[config.mk]
export PLATFORM = ihp-sg13g2
export DESIGN_NAME = mem_slot_arbiter_flat
export DESIGN_NICKNAME = d
export VERILOG_FILES = /design/src/rtl/mem_slot_arbiter_if.sv /design/src/rtl/mem_slot_arbiter.sv /design/src/flat_wrapper.sv
export SDC_FILE = /design/constraint.sdc
export NUM_CORES = 1
export LEC_CHECK = 0
export ABC_AREA = 0
export BUFFER_PORTS_ARGS = -buffer_cell sg13g2_buf_2
export CORE_AREA = 24 24 120 123
export CTS_BUF_LIST = sg13g2_buf_8
export CTS_CLUSTER_SIZE = 6
export DETAILED_ROUTE_END_ITERATION = 10
export DIE_AREA = 0 0 144 147
export PLACE_DENSITY = 0.85
export SYNTH_ARGS = -nofsm -noshare
export SYNTH_HDL_FRONTEND = slang
export SYNTH_SLANG_ARGS = --single-unit
[constraint.sdc]
create_clock -name clk32 -period 1.2 [get_ports clk32]
set_input_delay 0 -clock clk32 [delete_from_list [all_inputs] [get_ports clk32]]
set_output_delay 0 -clock clk32 [all_outputs]
set_load 0.02 [all_outputs]
[src/rtl/mem_slot_arbiter_if.sv]
// Memory slot arbiter bus: requester handshakes, memory port strobes and owner flags.
`default_nettype none

interface mem_slot_arbiter_if #(
    parameter int ADDR_W = 22
);
    logic              clk8_en_p;
    logic              video_req;
    logic [ADDR_W-1:0] video_addr;
    logic              sound_req;
    logic [ADDR_W-1:0] sound_addr;
    logic              dsk_int_req;
    logic [ADDR_W-1:0] dsk_int_addr;
    logic              dsk_ext_req;
    logic [ADDR_W-1:0] dsk_ext_addr;
    logic              cpu_req;
    logic              cpu_we;
    logic              cpu_uds_n;
    logic              cpu_lds_n;
    logic [ADDR_W-1:0] cpu_addr;

    logic [ADDR_W-1:0] mem_addr;
    logic              mem_oe;
    logic              mem_we;
    logic              mem_ube;
    logic              mem_lbe;
    logic              mem_latch;
    logic              video_bus_ctl;
    logic              cpu_bus_ctl;
    logic              video_ack;
    logic              sound_ack;
    logic              dsk_int_ack;
    logic              dsk_ext_ack;
    logic              cpu_ack;

    modport master (
        output clk8_en_p, video_req, video_addr, sound_req, sound_addr,
               dsk_int_req, dsk_int_addr, dsk_ext_req, dsk_ext_addr,
               cpu_req, cpu_we, cpu_uds_n, cpu_lds_n, cpu_addr,
        input  mem_addr, mem_oe, mem_we, mem_ube, mem_lbe, mem_latch,
               video_bus_ctl, cpu_bus_ctl,
               video_ack, sound_ack, dsk_int_ack, dsk_ext_ack, cpu_ack
    );

    modport slave (
        input  clk8_en_p, video_req, video_addr, sound_req, sound_addr,
               dsk_int_req, dsk_int_addr, dsk_ext_req, dsk_ext_addr,
               cpu_req, cpu_we, cpu_uds_n, cpu_lds_n, cpu_addr,
        output mem_addr, mem_oe, mem_we, mem_ube, mem_lbe, mem_latch,
               video_bus_ctl, cpu_bus_ctl,
               video_ack, sound_ack, dsk_int_ack, dsk_ext_ack, cpu_ack
    );
endinterface

`default_nettype wire

[src/rtl/mem_slot_arbiter.sv]
// ============================================================================
// Module   : mem_slot_arbiter
// Brief    : Fixed 4-phase memory slot arbiter for video, sound, floppy, CPU.
//            Optional external-floppy owner enabled by MEM_ARB_DISK_EXT_EN.
// Revision : 1.0 - initial release
// ============================================================================
`default_nettype none

module mem_slot_arbiter #(
    parameter int ADDR_W         = 22,
    parameter int CPU_STARVE_MAX = 3
) (
    input  wire logic         clk32,
    input  wire logic         reset,
    mem_slot_arbiter_if.slave bus
);

    localparam int STARVE_W = (CPU_STARVE_MAX < 1) ? 1 : $clog2(CPU_STARVE_MAX + 1);
    localparam logic [STARVE_W-1:0] C_STARVE_MAX = STARVE_W'(CPU_STARVE_MAX);

    localparam int C_ACK_VIDEO   = 0;
    localparam int C_ACK_SOUND   = 1;
    localparam int C_ACK_DSK_INT = 2;
    localparam int C_ACK_DSK_EXT = 3;
    localparam int C_ACK_CPU     = 4;

    typedef enum logic [2:0] {
        S_IDLE    = 3'd0,
        S_VIDEO   = 3'd1,
        S_SOUND   = 3'd2,
        S_DSK_INT = 3'd3,
        S_DSK_EXT = 3'd4,
        S_CPU     = 3'd5
    } owner_t;

    owner_t              r_owner;
    logic [1:0]          r_phase;
    logic [STARVE_W-1:0] r_starve;
    logic [ADDR_W-1:0]   r_mem_addr;
    logic                r_mem_oe;
    logic                r_mem_we;
    logic                r_mem_ube;
    logic                r_mem_lbe;
    logic                r_mem_latch;
    logic                r_video_bus_ctl;
    logic                r_cpu_bus_ctl;
    logic [4:0]          r_ack;

    owner_t              w_next_owner;
    logic [ADDR_W-1:0]   w_next_addr;
    logic                w_next_write;
    logic                w_next_ube;
    logic                w_next_lbe;
    logic                w_starved;
    logic                w_dsk_ext_req;

`ifdef MEM_ARB_DISK_EXT_EN
    assign w_dsk_ext_req    = bus.dsk_ext_req;
    assign bus.dsk_ext_ack  = r_ack[C_ACK_DSK_EXT];
`else
    logic w_unused_dsk_ext;
    assign w_dsk_ext_req    = 1'b0;
    assign bus.dsk_ext_ack  = 1'b0;
    assign w_unused_dsk_ext = ^{bus.dsk_ext_req, bus.dsk_ext_addr, r_ack[C_ACK_DSK_EXT]};
`endif

    assign w_starved = (r_starve == C_STARVE_MAX);

    // A starved CPU slots in directly below video; otherwise it is last.
    always_comb begin
        w_next_owner = S_IDLE;
        if (bus.video_req)                  w_next_owner = S_VIDEO;
        else if (bus.cpu_req && w_starved)  w_next_owner = S_CPU;
        else if (bus.sound_req)             w_next_owner = S_SOUND;
        else if (bus.dsk_int_req)           w_next_owner = S_DSK_INT;
        else if (w_dsk_ext_req)             w_next_owner = S_DSK_EXT;
        else if (bus.cpu_req)               w_next_owner = S_CPU;
    end

    always_comb begin
        w_next_addr  = r_mem_addr;
        w_next_write = 1'b0;
        w_next_ube   = 1'b1;
        w_next_lbe   = 1'b1;
        case (w_next_owner)
            S_VIDEO:   w_next_addr = bus.video_addr;
            S_SOUND:   w_next_addr = bus.sound_addr;
            S_DSK_INT: w_next_addr = bus.dsk_int_addr;
            S_DSK_EXT: w_next_addr = bus.dsk_ext_addr;
            S_CPU: begin
                w_next_addr  = bus.cpu_addr;
                w_next_write = bus.cpu_we;
                w_next_ube   = ~bus.cpu_uds_n;
                w_next_lbe   = ~bus.cpu_lds_n;
            end
            default: begin
                w_next_ube = 1'b0;
                w_next_lbe = 1'b0;
            end
        endcase
    end

    always_ff @(posedge clk32 or posedge reset) begin
        if (reset) begin
            r_phase         <= 2'd0;
            r_owner         <= S_IDLE;
            r_starve        <= '0;
            r_mem_addr      <= '0;
            r_mem_oe        <= 1'b0;
            r_mem_we        <= 1'b0;
            r_mem_ube       <= 1'b0;
            r_mem_lbe       <= 1'b0;
            r_mem_latch     <= 1'b0;
            r_video_bus_ctl <= 1'b0;
            r_cpu_bus_ctl   <= 1'b0;
            r_ack           <= '0;
        end else begin
            r_mem_latch <= 1'b0;
            r_ack       <= '0;
            if (bus.clk8_en_p) begin
                r_phase <= r_phase + 2'd1;
                if (r_phase == 2'd3) begin
                    r_owner         <= w_next_owner;
                    r_video_bus_ctl <= (w_next_owner == S_VIDEO);
                    r_cpu_bus_ctl   <= (w_next_owner == S_CPU);
                    r_mem_addr      <= w_next_addr;
                    r_mem_oe        <= (w_next_owner != S_IDLE) && !w_next_write;
                    r_mem_we        <= w_next_write;
                    r_mem_ube       <= w_next_ube;
                    r_mem_lbe       <= w_next_lbe;
                    if ((w_next_owner == S_CPU) || !bus.cpu_req)
                        r_starve <= '0;
                    else if (!w_starved)
                        r_starve <= r_starve + STARVE_W'(1);
                end else if (r_phase == 2'd2) begin
                    // Leaving phase 2 completes the access; a write ends here too.
                    r_mem_we    <= 1'b0;
                    r_mem_latch <= r_mem_oe;
                    case (r_owner)
                        S_VIDEO:   r_ack[C_ACK_VIDEO]   <= 1'b1;
                        S_SOUND:   r_ack[C_ACK_SOUND]   <= 1'b1;
                        S_DSK_INT: r_ack[C_ACK_DSK_INT] <= 1'b1;
                        S_DSK_EXT: r_ack[C_ACK_DSK_EXT] <= 1'b1;
                        S_CPU:     r_ack[C_ACK_CPU]     <= 1'b1;
                        default:   ;
                    endcase
                end
            end
        end
    end

    assign bus.mem_addr      = r_mem_addr;
    assign bus.mem_oe        = r_mem_oe;
    assign bus.mem_we        = r_mem_we;
    assign bus.mem_ube       = r_mem_ube;
    assign bus.mem_lbe       = r_mem_lbe;
    assign bus.mem_latch     = r_mem_latch;
    assign bus.video_bus_ctl = r_video_bus_ctl;
    assign bus.cpu_bus_ctl   = r_cpu_bus_ctl;
    assign bus.video_ack     = r_ack[C_ACK_VIDEO];
    assign bus.sound_ack     = r_ack[C_ACK_SOUND];
    assign bus.dsk_int_ack   = r_ack[C_ACK_DSK_INT];
    assign bus.cpu_ack       = r_ack[C_ACK_CPU];

endmodule

`default_nettype wire
[src/flat_wrapper.sv]
// flat-port wrapper written by rule: the top's interface ports become plain ports
module mem_slot_arbiter_flat 
#(
    parameter int ADDR_W         = 22,
    parameter int CPU_STARVE_MAX = 3
)
  (clk32, reset, bus_clk8_en_p, bus_video_req, bus_video_addr, bus_sound_req, bus_sound_addr, bus_dsk_int_req, bus_dsk_int_addr, bus_dsk_ext_req, bus_dsk_ext_addr, bus_cpu_req, bus_cpu_we, bus_cpu_uds_n, bus_cpu_lds_n, bus_cpu_addr, bus_mem_addr, bus_mem_oe, bus_mem_we, bus_mem_ube, bus_mem_lbe, bus_mem_latch, bus_video_bus_ctl, bus_cpu_bus_ctl, bus_video_ack, bus_sound_ack, bus_dsk_int_ack, bus_dsk_ext_ack, bus_cpu_ack);
  mem_slot_arbiter_if #(.ADDR_W(ADDR_W)) bus_i ();
  input  wire logic clk32;
  input  wire logic reset;
  input wire logic [$bits(bus_i.clk8_en_p)-1:0] bus_clk8_en_p;
  input wire logic [$bits(bus_i.video_req)-1:0] bus_video_req;
  input wire logic [$bits(bus_i.video_addr)-1:0] bus_video_addr;
  input wire logic [$bits(bus_i.sound_req)-1:0] bus_sound_req;
  input wire logic [$bits(bus_i.sound_addr)-1:0] bus_sound_addr;
  input wire logic [$bits(bus_i.dsk_int_req)-1:0] bus_dsk_int_req;
  input wire logic [$bits(bus_i.dsk_int_addr)-1:0] bus_dsk_int_addr;
  input wire logic [$bits(bus_i.dsk_ext_req)-1:0] bus_dsk_ext_req;
  input wire logic [$bits(bus_i.dsk_ext_addr)-1:0] bus_dsk_ext_addr;
  input wire logic [$bits(bus_i.cpu_req)-1:0] bus_cpu_req;
  input wire logic [$bits(bus_i.cpu_we)-1:0] bus_cpu_we;
  input wire logic [$bits(bus_i.cpu_uds_n)-1:0] bus_cpu_uds_n;
  input wire logic [$bits(bus_i.cpu_lds_n)-1:0] bus_cpu_lds_n;
  input wire logic [$bits(bus_i.cpu_addr)-1:0] bus_cpu_addr;
  output wire logic [$bits(bus_i.mem_addr)-1:0] bus_mem_addr;
  output wire logic [$bits(bus_i.mem_oe)-1:0] bus_mem_oe;
  output wire logic [$bits(bus_i.mem_we)-1:0] bus_mem_we;
  output wire logic [$bits(bus_i.mem_ube)-1:0] bus_mem_ube;
  output wire logic [$bits(bus_i.mem_lbe)-1:0] bus_mem_lbe;
  output wire logic [$bits(bus_i.mem_latch)-1:0] bus_mem_latch;
  output wire logic [$bits(bus_i.video_bus_ctl)-1:0] bus_video_bus_ctl;
  output wire logic [$bits(bus_i.cpu_bus_ctl)-1:0] bus_cpu_bus_ctl;
  output wire logic [$bits(bus_i.video_ack)-1:0] bus_video_ack;
  output wire logic [$bits(bus_i.sound_ack)-1:0] bus_sound_ack;
  output wire logic [$bits(bus_i.dsk_int_ack)-1:0] bus_dsk_int_ack;
  output wire logic [$bits(bus_i.dsk_ext_ack)-1:0] bus_dsk_ext_ack;
  output wire logic [$bits(bus_i.cpu_ack)-1:0] bus_cpu_ack;
  assign bus_i.clk8_en_p = bus_clk8_en_p;
  assign bus_i.video_req = bus_video_req;
  assign bus_i.video_addr = bus_video_addr;
  assign bus_i.sound_req = bus_sound_req;
  assign bus_i.sound_addr = bus_sound_addr;
  assign bus_i.dsk_int_req = bus_dsk_int_req;
  assign bus_i.dsk_int_addr = bus_dsk_int_addr;
  assign bus_i.dsk_ext_req = bus_dsk_ext_req;
  assign bus_i.dsk_ext_addr = bus_dsk_ext_addr;
  assign bus_i.cpu_req = bus_cpu_req;
  assign bus_i.cpu_we = bus_cpu_we;
  assign bus_i.cpu_uds_n = bus_cpu_uds_n;
  assign bus_i.cpu_lds_n = bus_cpu_lds_n;
  assign bus_i.cpu_addr = bus_cpu_addr;
  assign bus_mem_addr = bus_i.mem_addr;
  assign bus_mem_oe = bus_i.mem_oe;
  assign bus_mem_we = bus_i.mem_we;
  assign bus_mem_ube = bus_i.mem_ube;
  assign bus_mem_lbe = bus_i.mem_lbe;
  assign bus_mem_latch = bus_i.mem_latch;
  assign bus_video_bus_ctl = bus_i.video_bus_ctl;
  assign bus_cpu_bus_ctl = bus_i.cpu_bus_ctl;
  assign bus_video_ack = bus_i.video_ack;
  assign bus_sound_ack = bus_i.sound_ack;
  assign bus_dsk_int_ack = bus_i.dsk_int_ack;
  assign bus_dsk_ext_ack = bus_i.dsk_ext_ack;
  assign bus_cpu_ack = bus_i.cpu_ack;
  mem_slot_arbiter #(.ADDR_W(ADDR_W), .CPU_STARVE_MAX(CPU_STARVE_MAX)) u_core (.clk32(clk32), .reset(reset), .bus(bus_i));
endmodule
==> summary.txt, run 1 <==
Run status
  • Status: completed

Final layout
  • Area Growth Syn to Fin: 35.0%
  • Fraction of layout cells with a size suffix above 1: between 30% and 40%
  • Nets: between 500 and 600
  • Register area: 1910 µm²
  • Area of the multi-input gates: approximately 1800 µm²
  • Fillers: 497
  • Fin cells: 400
  • N_diodes: 0

Power and ir drop
  • Switching fraction of total power: roughly 28%
  • Tot Pwr: just over 5000 µW
  • VDD IR-drop max: approximately 0.0077 V
  • Clock Power Share: ~17%
  • Leakage: roughly 0.25 µW
  • Psw: about 1400 µW
  • Sequential share of power: approximately 53%
  • Power density cells: just over 900 nW/µm²
  • Internal power: between 3000 and 4000 µW
  • Comb pwr share: between 20% and 30%

Yosys
  • Library cells used by synthesis: 31
  • Mean Syn Cell Area: between 15 and 20 µm²
  • Xor-xnor portion of the synthesized cell area: less than 1%
  • Top cells by area in the synthesized netlist: dfrbpq_1 46%, a221oi_1 12%, a21oi_1 5.7%, and4_1 4.6%, a22oi_1 3.4%
  • Syn Nets: 365
  • Synth Flop Type: dfrbpq_1
  • Top-area cell type share of the netlist area: a little under half
  • Synthesis-stage register bit count: 39
  • Post-synthesis compound-gate area fraction: between 20% and 30%
  • Mapped Area: 4110 µm²
  • Ys Warns: 1
  • Main combinational cell family by area after synthesis: compound AO/OA/AOI/OAI gates
  • Gate Count Post-Synth: around 240
  • Post-synth top area cell: dfrbpq_1
  • Mux contribution to synthesized area: about 1.3%
  • Sequential fraction of the synthesis area: ~46%
  • Simple-Gate Fraction of Synth Area: between 10% and 20%

Clock network
  • H-tree Lvls: 3
  • Num CTS Buffers: 9
  • Root Driver: buf_8
  • CTS tree: built
  • Clock-pin slew on the worst setup and hold paths: 0.03 ns
  • Skew-Pair Late Insertion Delay: 0.17 ns
  • Sink Count: 39
  • Clock Tree Buf Depth: 2
  • Postcts setup bufs: 0

Detailed routing
  • Routed Antenna Nets: 0
  • Remaining DRCs: 0
  • WL/cell: around 32 µm
  • Vias per inst: 6.21
  • Vias: 2483
  • DRT Wirelength: between 10000 and 15000 µm
  • Initial DRC Count: between 150 and 200
  • Drt first pass iters: 5

Run
  • Max-cap violation count: 0

Timing
  • Final TNS setup: 0 ns
  • Crit share post-route: 92.4%
  • Max-fanout violation count: 0
  • RSZ-0062 raised after global routing: false
  • Fin. Hold Viols: 0
  • Fin crit period: 1.11 ns
  • Fmax: 902 MHz
  • Worst Skew: about 0.0017 ns
  • Finish-stage setup viols: 0
  • Relative slew slack: about nine tenths
  • Fin. max-slew vios: 0
  • Slew at the pin with the worst max-slew slack: about 0.26 ns

Placement
  • Hpwl dp: about 10000 µm
  • Routability cong.: about 0.6
  • Inst Count DP: just under 400
  • IO buf count: 130

Global route
  • Initial antenna violation count: 0
  • Number of global-route vias before repair: 2542
  • Congestion Overflow GR: 0
  • Largest net degree at the start of global routing: 9
  • Global Route Usage Sum: under 10%
  • First-pass GRT wire length: around 19000 µm

Die
  • Core area: between 9000 and 10000 µm²
  • FP Rows: 25
  • Full die area: approximately 21000 µm²
  • Die W: about 140 µm
  • Die Span Y: 147 µm
  • Top-Level Pins: 155
  • Starting Density: 45.3%
  • N_taps: 0

Hold path
  • Worst hold path class: input pin to register

Worst setup path
  • Setup crit start kind: register
  • Crit-path cells: nand2_1 > a21oi_2 > buf_1 > a221oi_1 > a22oi_1
  • Worst Setup End Kind: register
  • Max FO, Critical Path: 8
  • CP arrival: 1.14 ns
  • Worst EP required: ~1.2 ns
  • CP max stage delay: 0.25 ns
  • Crit Path Category: register to register
  • CP max-delay cell: dfrbpq_1
  • Reg2reg setup slack: 0.09 ns
placed cells by master (no fill, tap or decap):
| cell type | count |
|---|---|
| a21o_1 | 2 |
| a21oi_1 | 26 |
| a21oi_2 | 1 |
| a221oi_1 | 33 |
| a22oi_1 | 13 |
| and2_1 | 2 |
| and3_1 | 3 |
| and4_1 | 13 |
| buf_1 | 36 |
| buf_2 | 132 |
| buf_4 | 1 |
| buf_8 | 10 |
| dfrbpq_1 | 39 |
| inv_1 | 16 |
| mux2_1 | 3 |
| nand2_1 | 18 |
| nand2b_1 | 2 |
| nand2b_2 | 1 |
| nand3_1 | 3 |
| nand3b_1 | 11 |
| nor2_1 | 14 |
| nor2_2 | 1 |
| nor2b_1 | 3 |
| nor3_1 | 1 |
| nor4_1 | 2 |
| nor4_2 | 1 |
| o21ai_1 | 9 |
| or2_2 | 1 |
| tielo | 1 |
| xnor2_1 | 1 |
| xor2_1 | 1 |
through the flow:
stage               instance area (µm²)  util (%)  hold WS (ns)  worst slack, ns
global placement                   5330      58.8         0.180            0.144
floorplan                          4110         -        0.0786            0.295
CTS                                5550      61.2       0.00284           0.0755
detailed placement                 5330      58.8         0.187           0.0729
global route                       5550      61.2       0.00816          0.00269
finish                             5550      61.2        0.0142           0.0914
power groups by stage:
stage	logic (µW)	clock network [µW]	registers [µW]
final	1500	887	2710
after global routing	1660	957	2760
after CTS	1520	908	2710
after detailed placement	1510	0	2720
after global placement	1470	0	2700
after floorplan	621	0	2930
sequential cells by signal (all words and copies together) (netlist names):
register	flops
u_core.bus.video_bus_ctl	1
u_core.bus.mem_latch	1
u_core.r_ack	4
u_core.r_starve	2
u_core.r_phase	2
u_core.bus.mem_we	1
u_core.bus.mem_addr	22
u_core.bus.mem_ube	1
u_core.bus.mem_lbe	1
u_core.bus.mem_oe	1
u_core.r_owner	3
cells in the mapped netlist (4+ instances only):
cell type,number
nand3b_1,11
nor2_1,14
a21oi_1,26
buf_8,4
o21ai_1,9
nand2_1,18
and4_1,13
a22oi_1,13
buf_1,7
dfrbpq_1,39
buf_2,11
a221oi_1,33
inv_1,15
logic make-up (layout without fill, tap and decap cells):
logic type / count (synthesis) / count (layout)
other cells: 1 / 1
compound gates: 84 / 84
xor+xnor: 2 / 2
flops: 39 / 39
simple gates: 76 / 76
buf+inv: 39 / 195
mux: 3 / 3
area by class of cell:
type / count / share of cell area, %
clock buffers: 9 / 3.82
clock inverters: 1 / 0.0980
inverters: 15 / 1.47
multi-input cells: 165 / 33.1
flip-flops and latches: 39 / 34.4
tie cells: 1 / 0.131
repair buffers: 170 / 27.0
path summary, 6_finish.rpt:
check / start / endpoint / cells past startpoint
max: u_core.r_starve[0] / u_core.bus.mem_addr[10] / 5
min: bus_cpu_we / u_core.bus.mem_we / 3
min in group asynchronous: reset / u_core.r_phase[1] / 2
max in group asynchronous: reset / u_core.bus.mem_addr[10] / 3
min reg2reg: u_core.bus.video_bus_ctl / u_core.bus.video_bus_ctl / 2
max reg2reg: u_core.r_starve[0] / u_core.bus.mem_addr[10] / 5
timing repair:
action,4_1_cts,5_1_grt
hold buffers,0,0
gates resized for setup,0,2
endpoints found under the setup margin,0,9
metal layers:
| metal | vias to the layer above | track usage (%) | routed length (µm) |
|---|---|---|---|
| Metal5 | - | 0 | 0 |
| Metal2 | 1138 | 19.5 | 6160 |
| Metal3 | 79 | 13.1 | 5950 |
| Metal4 | 0 | 0.151 | 546 |
| Metal1 | 1266 | - | - |
worst max-delay path: cells and delay by family, from the launching register on:
| kind | cells | cell delay, ns |
|---|---|---|
| flip-flops | 1 | 0.25 |
| buffers and inverters | 1 | 0.17 |
| AND/OR/NAND/NOR | 1 | 0.15 |
| AO/OA/AOI/OAI | 3 | 0.40 |
(Power assumes the default switching activity.)
==> inputs of run 2 (changes only) <==
--- a/config.mk
+++ b/config.mk
@@ -7,12 +7,13 @@
 export LEC_CHECK = 0
 export ABC_AREA = 0
 export BUFFER_PORTS_ARGS = -buffer_cell sg13g2_buf_2
-export CORE_AREA = 24 24 120 123
-export CTS_BUF_LIST = sg13g2_buf_8
+export CELL_PAD_IN_SITES_DETAIL_PLACEMENT = 0
+export CELL_PAD_IN_SITES_GLOBAL_PLACEMENT = 1
+export CORE_AREA = 24 24 137 140
 export CTS_CLUSTER_SIZE = 6
 export DETAILED_ROUTE_END_ITERATION = 10
-export DIE_AREA = 0 0 144 147
-export PLACE_DENSITY = 0.85
+export DIE_AREA = 0 0 161 164
+export PLACE_DENSITY = 0.83
 export SYNTH_ARGS = -nofsm -noshare
 export SYNTH_HDL_FRONTEND = slang
 export SYNTH_SLANG_ARGS = --single-unit
==> summary.txt, run 2 (synthesis results as in run 1) <==
Worst setup path
  • Crit-path cells: nand2_1 > a21oi_2 > buf_2 > buf_1 > a221oi_1 > a21oi_1
  • CP arrival: 1.22 ns (+0.08 ns)
  • R2R depth: 6 (+1)
  • CP startpoint: u_core.r_starve[0]
  • CP max-delay cell: dfrbpq_1
  • Crit path max-delay family: compound AO/OA/AOI/OAI gates
  • Setup crit start kind: register
  • Crit path buffers/inverters: 2 (+1)
  • R2R Path End: u_core.bus.mem_addr[19]
  • Max FO, Critical Path: 8 (unchanged)
  • Worst EP required: 1.31 ns (+0.08 ns)
  • Reg2reg start: u_core.r_starve[0]
  • Crit Path Category: register to register
  • Worst Setup End Kind: register
  • Reg2reg setup slack: 0.08 ns (about the same)
  • CP max stage delay: 0.24 ns (about the same)

Die
  • Top-Level Pins: 155 (unchanged)
  • N_taps: 0 (unchanged)
  • Starting Density: 32.2% (-13 points)
  • Die W: 161 µm (+12%)
  • Core area: 12800 µm² (+41%)
  • Die Span Y: 164 µm (+12%)
  • Full die area: 26400 µm² (+25%)
  • FP Rows: 30 (+20%)

Detailed routing
  • Vias: 2498 (+0.60%)
  • Wire length on Metal2: 6130 µm (-0.52%)
  • Metal3 WL post-DR: 6280 µm (+5.5%)
  • DRT Wirelength: 12700 µm (about the same)
  • Routed Antenna Nets: 0 (unchanged)
  • WL/cell: 29.6 µm (-6.3%)
  • Metal4 WL: 250 µm (-54%)
  • Vias per inst: 5.85 (-5.8%)
  • Remaining DRCs: 0 (unchanged)
  • Initial DRC Count: 127 (-18%)
  • Drt first pass iters: 4 (-1)

Global route
  • Largest net degree at the start of global routing: 9 (unchanged)
  • Global Route Usage Sum: 6.39% (-1.6 points)
  • Initial antenna violation count: 0 (unchanged)
  • First-pass GRT wire length: 18300 µm (-1.5%)
  • Congestion Overflow GR: 0 (unchanged)
  • Number of global-route vias before repair: 2645 (+4.1%)

Clock network
  • Clock Tree Buf Depth: 2 (unchanged)
  • H-tree Lvls: 3 (unchanged)
  • Root Driver: buf_4
  • Skew-Pair Late Insertion Delay: 0.23 ns (+0.06 ns)
  • Sink Count: 39 (unchanged)
  • Num CTS Buffers: 9 (unchanged)
  • Clock-pin slew on the worst setup and hold paths: 0.04 ns (about the same)
  • CTS tree: built
  • CTS resizes: 0 (unchanged)

Final layout
  • Fillers: 797 (+60%)
  • Final Cell Area: 5820 µm² (+4.9%)
  • Max reg flops: 22 (unchanged)
  • N_diodes: 0 (unchanged)
  • Area Growth Syn to Fin: 41.6%
  • Register area: 1910 µm² (unchanged)
  • Most frequent cells in the layout: 133 x buf_2, 45 x buf_1, 39 x dfrbpq_1, 33 x a221oi_1, 26 x a21oi_1
  • Area of the multi-input gates: 1840 µm² (unchanged)
  • Fraction of layout cells with a size suffix above 1: 34.9% (-2.1 points)
  • Commonest non-fill, non-tap cell in the layout: buf_2
  • Nets: 549 (+5.2%)

Hold path
  • Worst hold path class: input pin to register
  • Min-Delay Endpoint: u_core.bus.mem_addr[17]
  • HP Start: bus_cpu_addr[17]
  • Hold Path Stages: 3 (unchanged)

Run
  • Max-cap violation count: 0 (unchanged)

Timing
  • Slew at the pin with the worst max-slew slack: 0.208 ns (-0.0533 ns)
  • Max-fanout violation count: 0 (unchanged)
  • Final TNS setup: 0 ns (unchanged)
  • Fmax: 896 MHz (-0.63%)
  • Fin. max-slew vios: 0 (unchanged)
  • Finish-stage setup viols: 0 (unchanged)
  • Fin. Hold Viols: 0 (unchanged)
  • Crit share post-route: 93.0% (+0.59 points)
  • Worst Skew: 0.00583 ns (+0.00408 ns)
  • RSZ-0062 raised after global routing: false
  • Fin crit period: 1.12 ns (+0.00708 ns)
  • Relative slew slack: 91.7% (+2.1 points)

Placement
  • Routability cong.: 0.607 (+0.18%)
  • IO buf count: 130 (unchanged)
  • Placement Cell Area: 5390 µm² (+1.0%)
  • Hpwl dp: 10700 µm (+3.1%)

Power and ir drop
  • Power density cells: 826 nW/µm² (-10%)
  • VDD IR-drop max: 0.0100 V (+30%)
  • Leakage: 0.468 µW (+84%)

Run status
  • Status: completed
==> run 2: changes by cell type in the layout (fill, tap and decap cells not counted), sizes merged <==
cell         change
buf             +10
dlygate4sd3     +17
==> run 2: repair_timing <==
| action | CTS | global route |
|---|---|---|
| hold buffers | 13 | 4 |
| hold endpoints to repair | 14 | 4 |
| setup buffers | 0 | 3 |
| setup endpoints to repair | 0 | 8 |
==> run 2: worst max-delay path by stage <==
stage	end	slack, ns	depth (start not counted)
floorplan	u_core.bus.mem_addr[0]	0.29	5
global placement	u_core.bus.mem_addr[9]	0.12	5
detailed placement	u_core.bus.mem_addr[5]	0.08	5
CTS	u_core.bus.mem_addr[13]	0.06	5
global route	u_core.bus.mem_addr[19]	0.01	6
finish	u_core.bus.mem_addr[19]	0.08	6
==> run 2: area by class of cell <==
class                      count  share of cell area (%)
inverter                      15                    1.40
sequential                    39                    32.8
clock inverter                 1                  0.0935
timing repair buffer         197                    31.7
multi-input combinational    165                    31.6
tie                            1                   0.125
clock buffer                   9                    2.24
==> run 2: worst register-to-register path: stages (launching register included) <==
cell	delay (ns)
dfrbpq_1	0.24
nand2_1	0.11
a21oi_2	0.12
buf_2	0.12
buf_1	0.09
a221oi_1	0.22
a21oi_1	0.10
==> run 2: routing by layer <==
metal	track usage, %	up-vias	share of wire (%)
Metal3	11.2	56	50
Metal4	0.0873	0	2.0
Metal1	-	1321	-
Metal5	0	-	0
Metal2	14.6	1121	48
==> run 2: power by group <==
part / switching, µW / internal (µW)
logic: 862 / 688
registers: 211 / 2490
clock network: 289 / 277
==> run 2: per-stage QoR <==
step / utilization, % / hold slack [ns] / setup slack [ns] / cells / total power (µW)
2_1_floorplan: - / 0.0786 / 0.295 / 244 / 3550
3_3_place_gp: 42.1 / 0.172 / 0.122 / 397 / 4210
3_5_place_dp: 42.1 / 0.190 / 0.0753 / 397 / 4250
4_1_cts: 44.8 / 0.00141 / 0.0624 / 420 / 4850
5_1_grt: 45.5 / 0.00103 / 0.0116 / 427 / 5110
6_report: 45.5 / 0.0116 / 0.0843 / 427 / 4810
==> inputs of run 3 (changes only) <==
==> constraint.sdc (replaced) <==
create_clock -name clk32 -period 1.1 [get_ports clk32]
set_input_delay 0 -clock clk32 [delete_from_list [all_inputs] [get_ports clk32]]
set_output_delay 0 -clock clk32 [all_outputs]
set_load 0.02 [all_outputs]
==> summary.txt, run 3 (synthesis results as in run 1) <==
Clock network
  • Skew-Pair Late Insertion Delay: 0.22 ns (about the same)
  • CTS tree: built
  • Sink Count: 39 (unchanged)
  • H-tree Lvls: 3 (unchanged)
  • Num CTS Buffers: 9 (unchanged)
  • Clock-pin slew on the worst setup and hold paths: 0.04 ns (about the same)
  • Clock Tree Buf Depth: 2 (unchanged)
  • Root Driver: buf_4

Worst setup path
  • Max FO, Critical Path: 8 (unchanged)
  • Worst EP required: 1.20 ns (-0.11 ns)
  • Reg2reg setup slack: 0.1 ns (about the same)
  • CP arrival: 1.10 ns (-0.12 ns)
  • Worst Setup End Kind: register
  • R2R depth: 5 (-1)
  • Setup crit start kind: register
  • Crit Path Category: register to register
  • R2R Path End: u_core.bus.mem_addr[1]
  • Reg2reg start: u_core.r_phase[0]

Hold path
  • Worst hold path class: input pin to register
  • Hold Path Stages: 3 (unchanged)
  • HP Start: bus_cpu_addr[18]
  • Min-Delay Endpoint: u_core.bus.mem_addr[18]

Timing
  • RSZ-0062 raised after global routing: false
  • Worst hold slack: 0.0193 ns (+0.00769 ns)
  • Fmax: 998 MHz (+11%)
  • Max-fanout violation count: 0 (unchanged)
  • Setup WS post-layout: 0.0980 ns (+0.0136 ns)
  • Relative slew slack: 91.5% (-0.21 points)
  • Final TNS setup: 0 ns (unchanged)
  • Crit share post-route: 91.1% (-1.9 points)
  • Finish-stage setup viols: 0 (unchanged)
  • Worst Skew: 0.00481 ns (-0.00102 ns)
  • Fin. max-slew vios: 0 (unchanged)
  • Slew at the pin with the worst max-slew slack: 0.214 ns (+0.00531 ns)
  • Fin. Hold Viols: 0 (unchanged)
  • Fin crit period: 1.00 ns (-0.114 ns)

Placement
  • Hpwl dp: 10700 µm (about the same)
  • Place WS: 0.00998 ns (-0.0653 ns)
  • Inst Count DP: 395 (-0.50%)
  • Routability cong.: 0.617 (+1.6%)
  • IO buf count: 130 (unchanged)

Die
  • Full die area: 26400 µm² (unchanged)
  • N_taps: 0 (unchanged)
  • Die W: 161 µm (unchanged)
  • Starting Density: 32.2% (unchanged)
  • Die Span Y: 164 µm (unchanged)
  • FP Rows: 30 (unchanged)
  • Core area: 12800 µm² (unchanged)
  • Top-Level Pins: 155 (unchanged)

Power and ir drop
  • VDD IR-drop max: 0.00941 V (-6.0%)
  • Power density cells: 897 nW/µm² (+8.6%)
  • Leakage: 0.465 µW (-0.51%)

Run
  • Max-cap violation count: 0 (unchanged)

Final layout
  • Commonest non-fill, non-tap cell in the layout: buf_2
  • N_diodes: 0 (unchanged)
  • Most frequent cells in the layout: 137 x buf_2, 38 x dfrbpq_1, 37 x buf_1, 33 x a221oi_1, 26 x a21oi_1
  • Nets: 549 (unchanged)
  • Area Growth Syn to Fin: 43.0%
  • Max reg flops: 22 (unchanged)
  • Fin cells: 427 (unchanged)
  • Fraction of layout cells with a size suffix above 1: 36.3% (+1.4 points)
  • Utilization after layout: 46.0% (+0.45 points)

Detailed routing
  • Vias per inst: 5.90 (+0.88%)
  • DRT Wirelength: 12800 µm (+1.1%)
  • Metal3 WL post-DR: 6480 µm (+3.1%)
  • DR top layer: Metal5
  • Wire length on Metal2: 6050 µm (-1.2%)
  • Routed Antenna Nets: 0 (unchanged)
  • Initial DRC Count: 150 (+18%)
  • WL/cell: 30.0 µm (+1.1%)
  • Metal4 WL: 265 µm (+6.0%)
  • Vias: 2520 (+0.88%)
  • Remaining DRCs: 0 (unchanged)
  • Drt first pass iters: 4 (unchanged)

Global route
  • Number of global-route vias before repair: 2667 (+0.83%)
  • Largest net degree at the start of global routing: 9 (unchanged)
  • Global Route Usage Sum: 6.34% (-0.053 points)
  • Congestion Overflow GR: 0 (unchanged)
  • First-pass GRT wire length: 18100 µm (-0.98%)
  • Initial antenna violation count: 0 (unchanged)

Run status
  • Status: completed
[run 3: cell types whose count changed in the layout (fill, tap and decap cells not counted)]
cell           previous run  this run
dfrbpq_1                 39        38
buf_1                    45        37
buf_2                   133       137
buf_8                     1         2
dfrbpq_2                  0         1
nand2_1                  18        17
buf_4                    10         9
nand2_2                   0         1
dlygate4sd3_1            17        21
[run 3: how the worst max path moves through the flow]
| stage | from | to | slack, ns | depth (start not counted) |
|---|---|---|---|---|
| after global placement | u_core.r_starve[0] | u_core.bus.mem_addr[10] | 0.08 | 5 |
| after floorplan | u_core.r_starve[0] | u_core.bus.mem_addr[0] | 0.19 | 5 |
| after detailed placement | u_core.r_starve[0] | u_core.bus.mem_addr[16] | 0.01 | 5 |
| after CTS | u_core.r_starve[0] | u_core.bus.mem_addr[0] | 0.01 | 5 |
| after global routing | u_core.r_phase[0] | u_core.bus.mem_addr[1] | 0.02 | 5 |
| final | u_core.r_phase[0] | u_core.bus.mem_addr[1] | 0.1 | 5 |
[run 3: per-layer routing]
layer	vias up	track usage (%)
Metal4	2	0
Metal2	1144	14.2
Metal5	-	0
Metal1	1320	-
Metal3	54	11.4
[run 3: metrics by stage]
stage               instance area (µm²)  total power [µW]
floorplan                          4110              3880
global placement                   5390              4590
detailed placement                 5390              4640
CTS                                5770              5300
global route                       5880              5580
finish                             5880              5280
[run 3: area by class of cell]
class / instances / area [µm²]
Timing Repair Buffer: 197 / 1900
Multi-Input combinational cell: 165 / 1840
Sequential cell: 39 / 1910
Tie cell: 1 / 7.26
Fill cell: 792 / 6910
Clock buffer: 9 / 131
Inverter: 15 / 81.6
Clock inverter: 1 / 5.44
[run 3: worst max-delay path, stage by stage (launching register included)]
cell and delay (ns):
dfrbpq_1 0.24, and3_1 0.16, nand2b_2 0.13, buf_1 0.17
a21oi_1 0.11, a22oi_1 0.07
[run 3: report_power, final]
part	total (µW)	switching (µW)	internal, µW
logic	1700	941	761
clock network	627	324	303
registers	2950	234	2710
total	5280	1500	3780
[run 3: repair_timing]
item                       CTS  global route
gates resized for setup      2             3
hold buffers                15             6
pin swaps                    0             2
hold endpoints to repair    15             5
gates cloned                 0             0
setup endpoints to repair    1            21
setup buffers                0             1
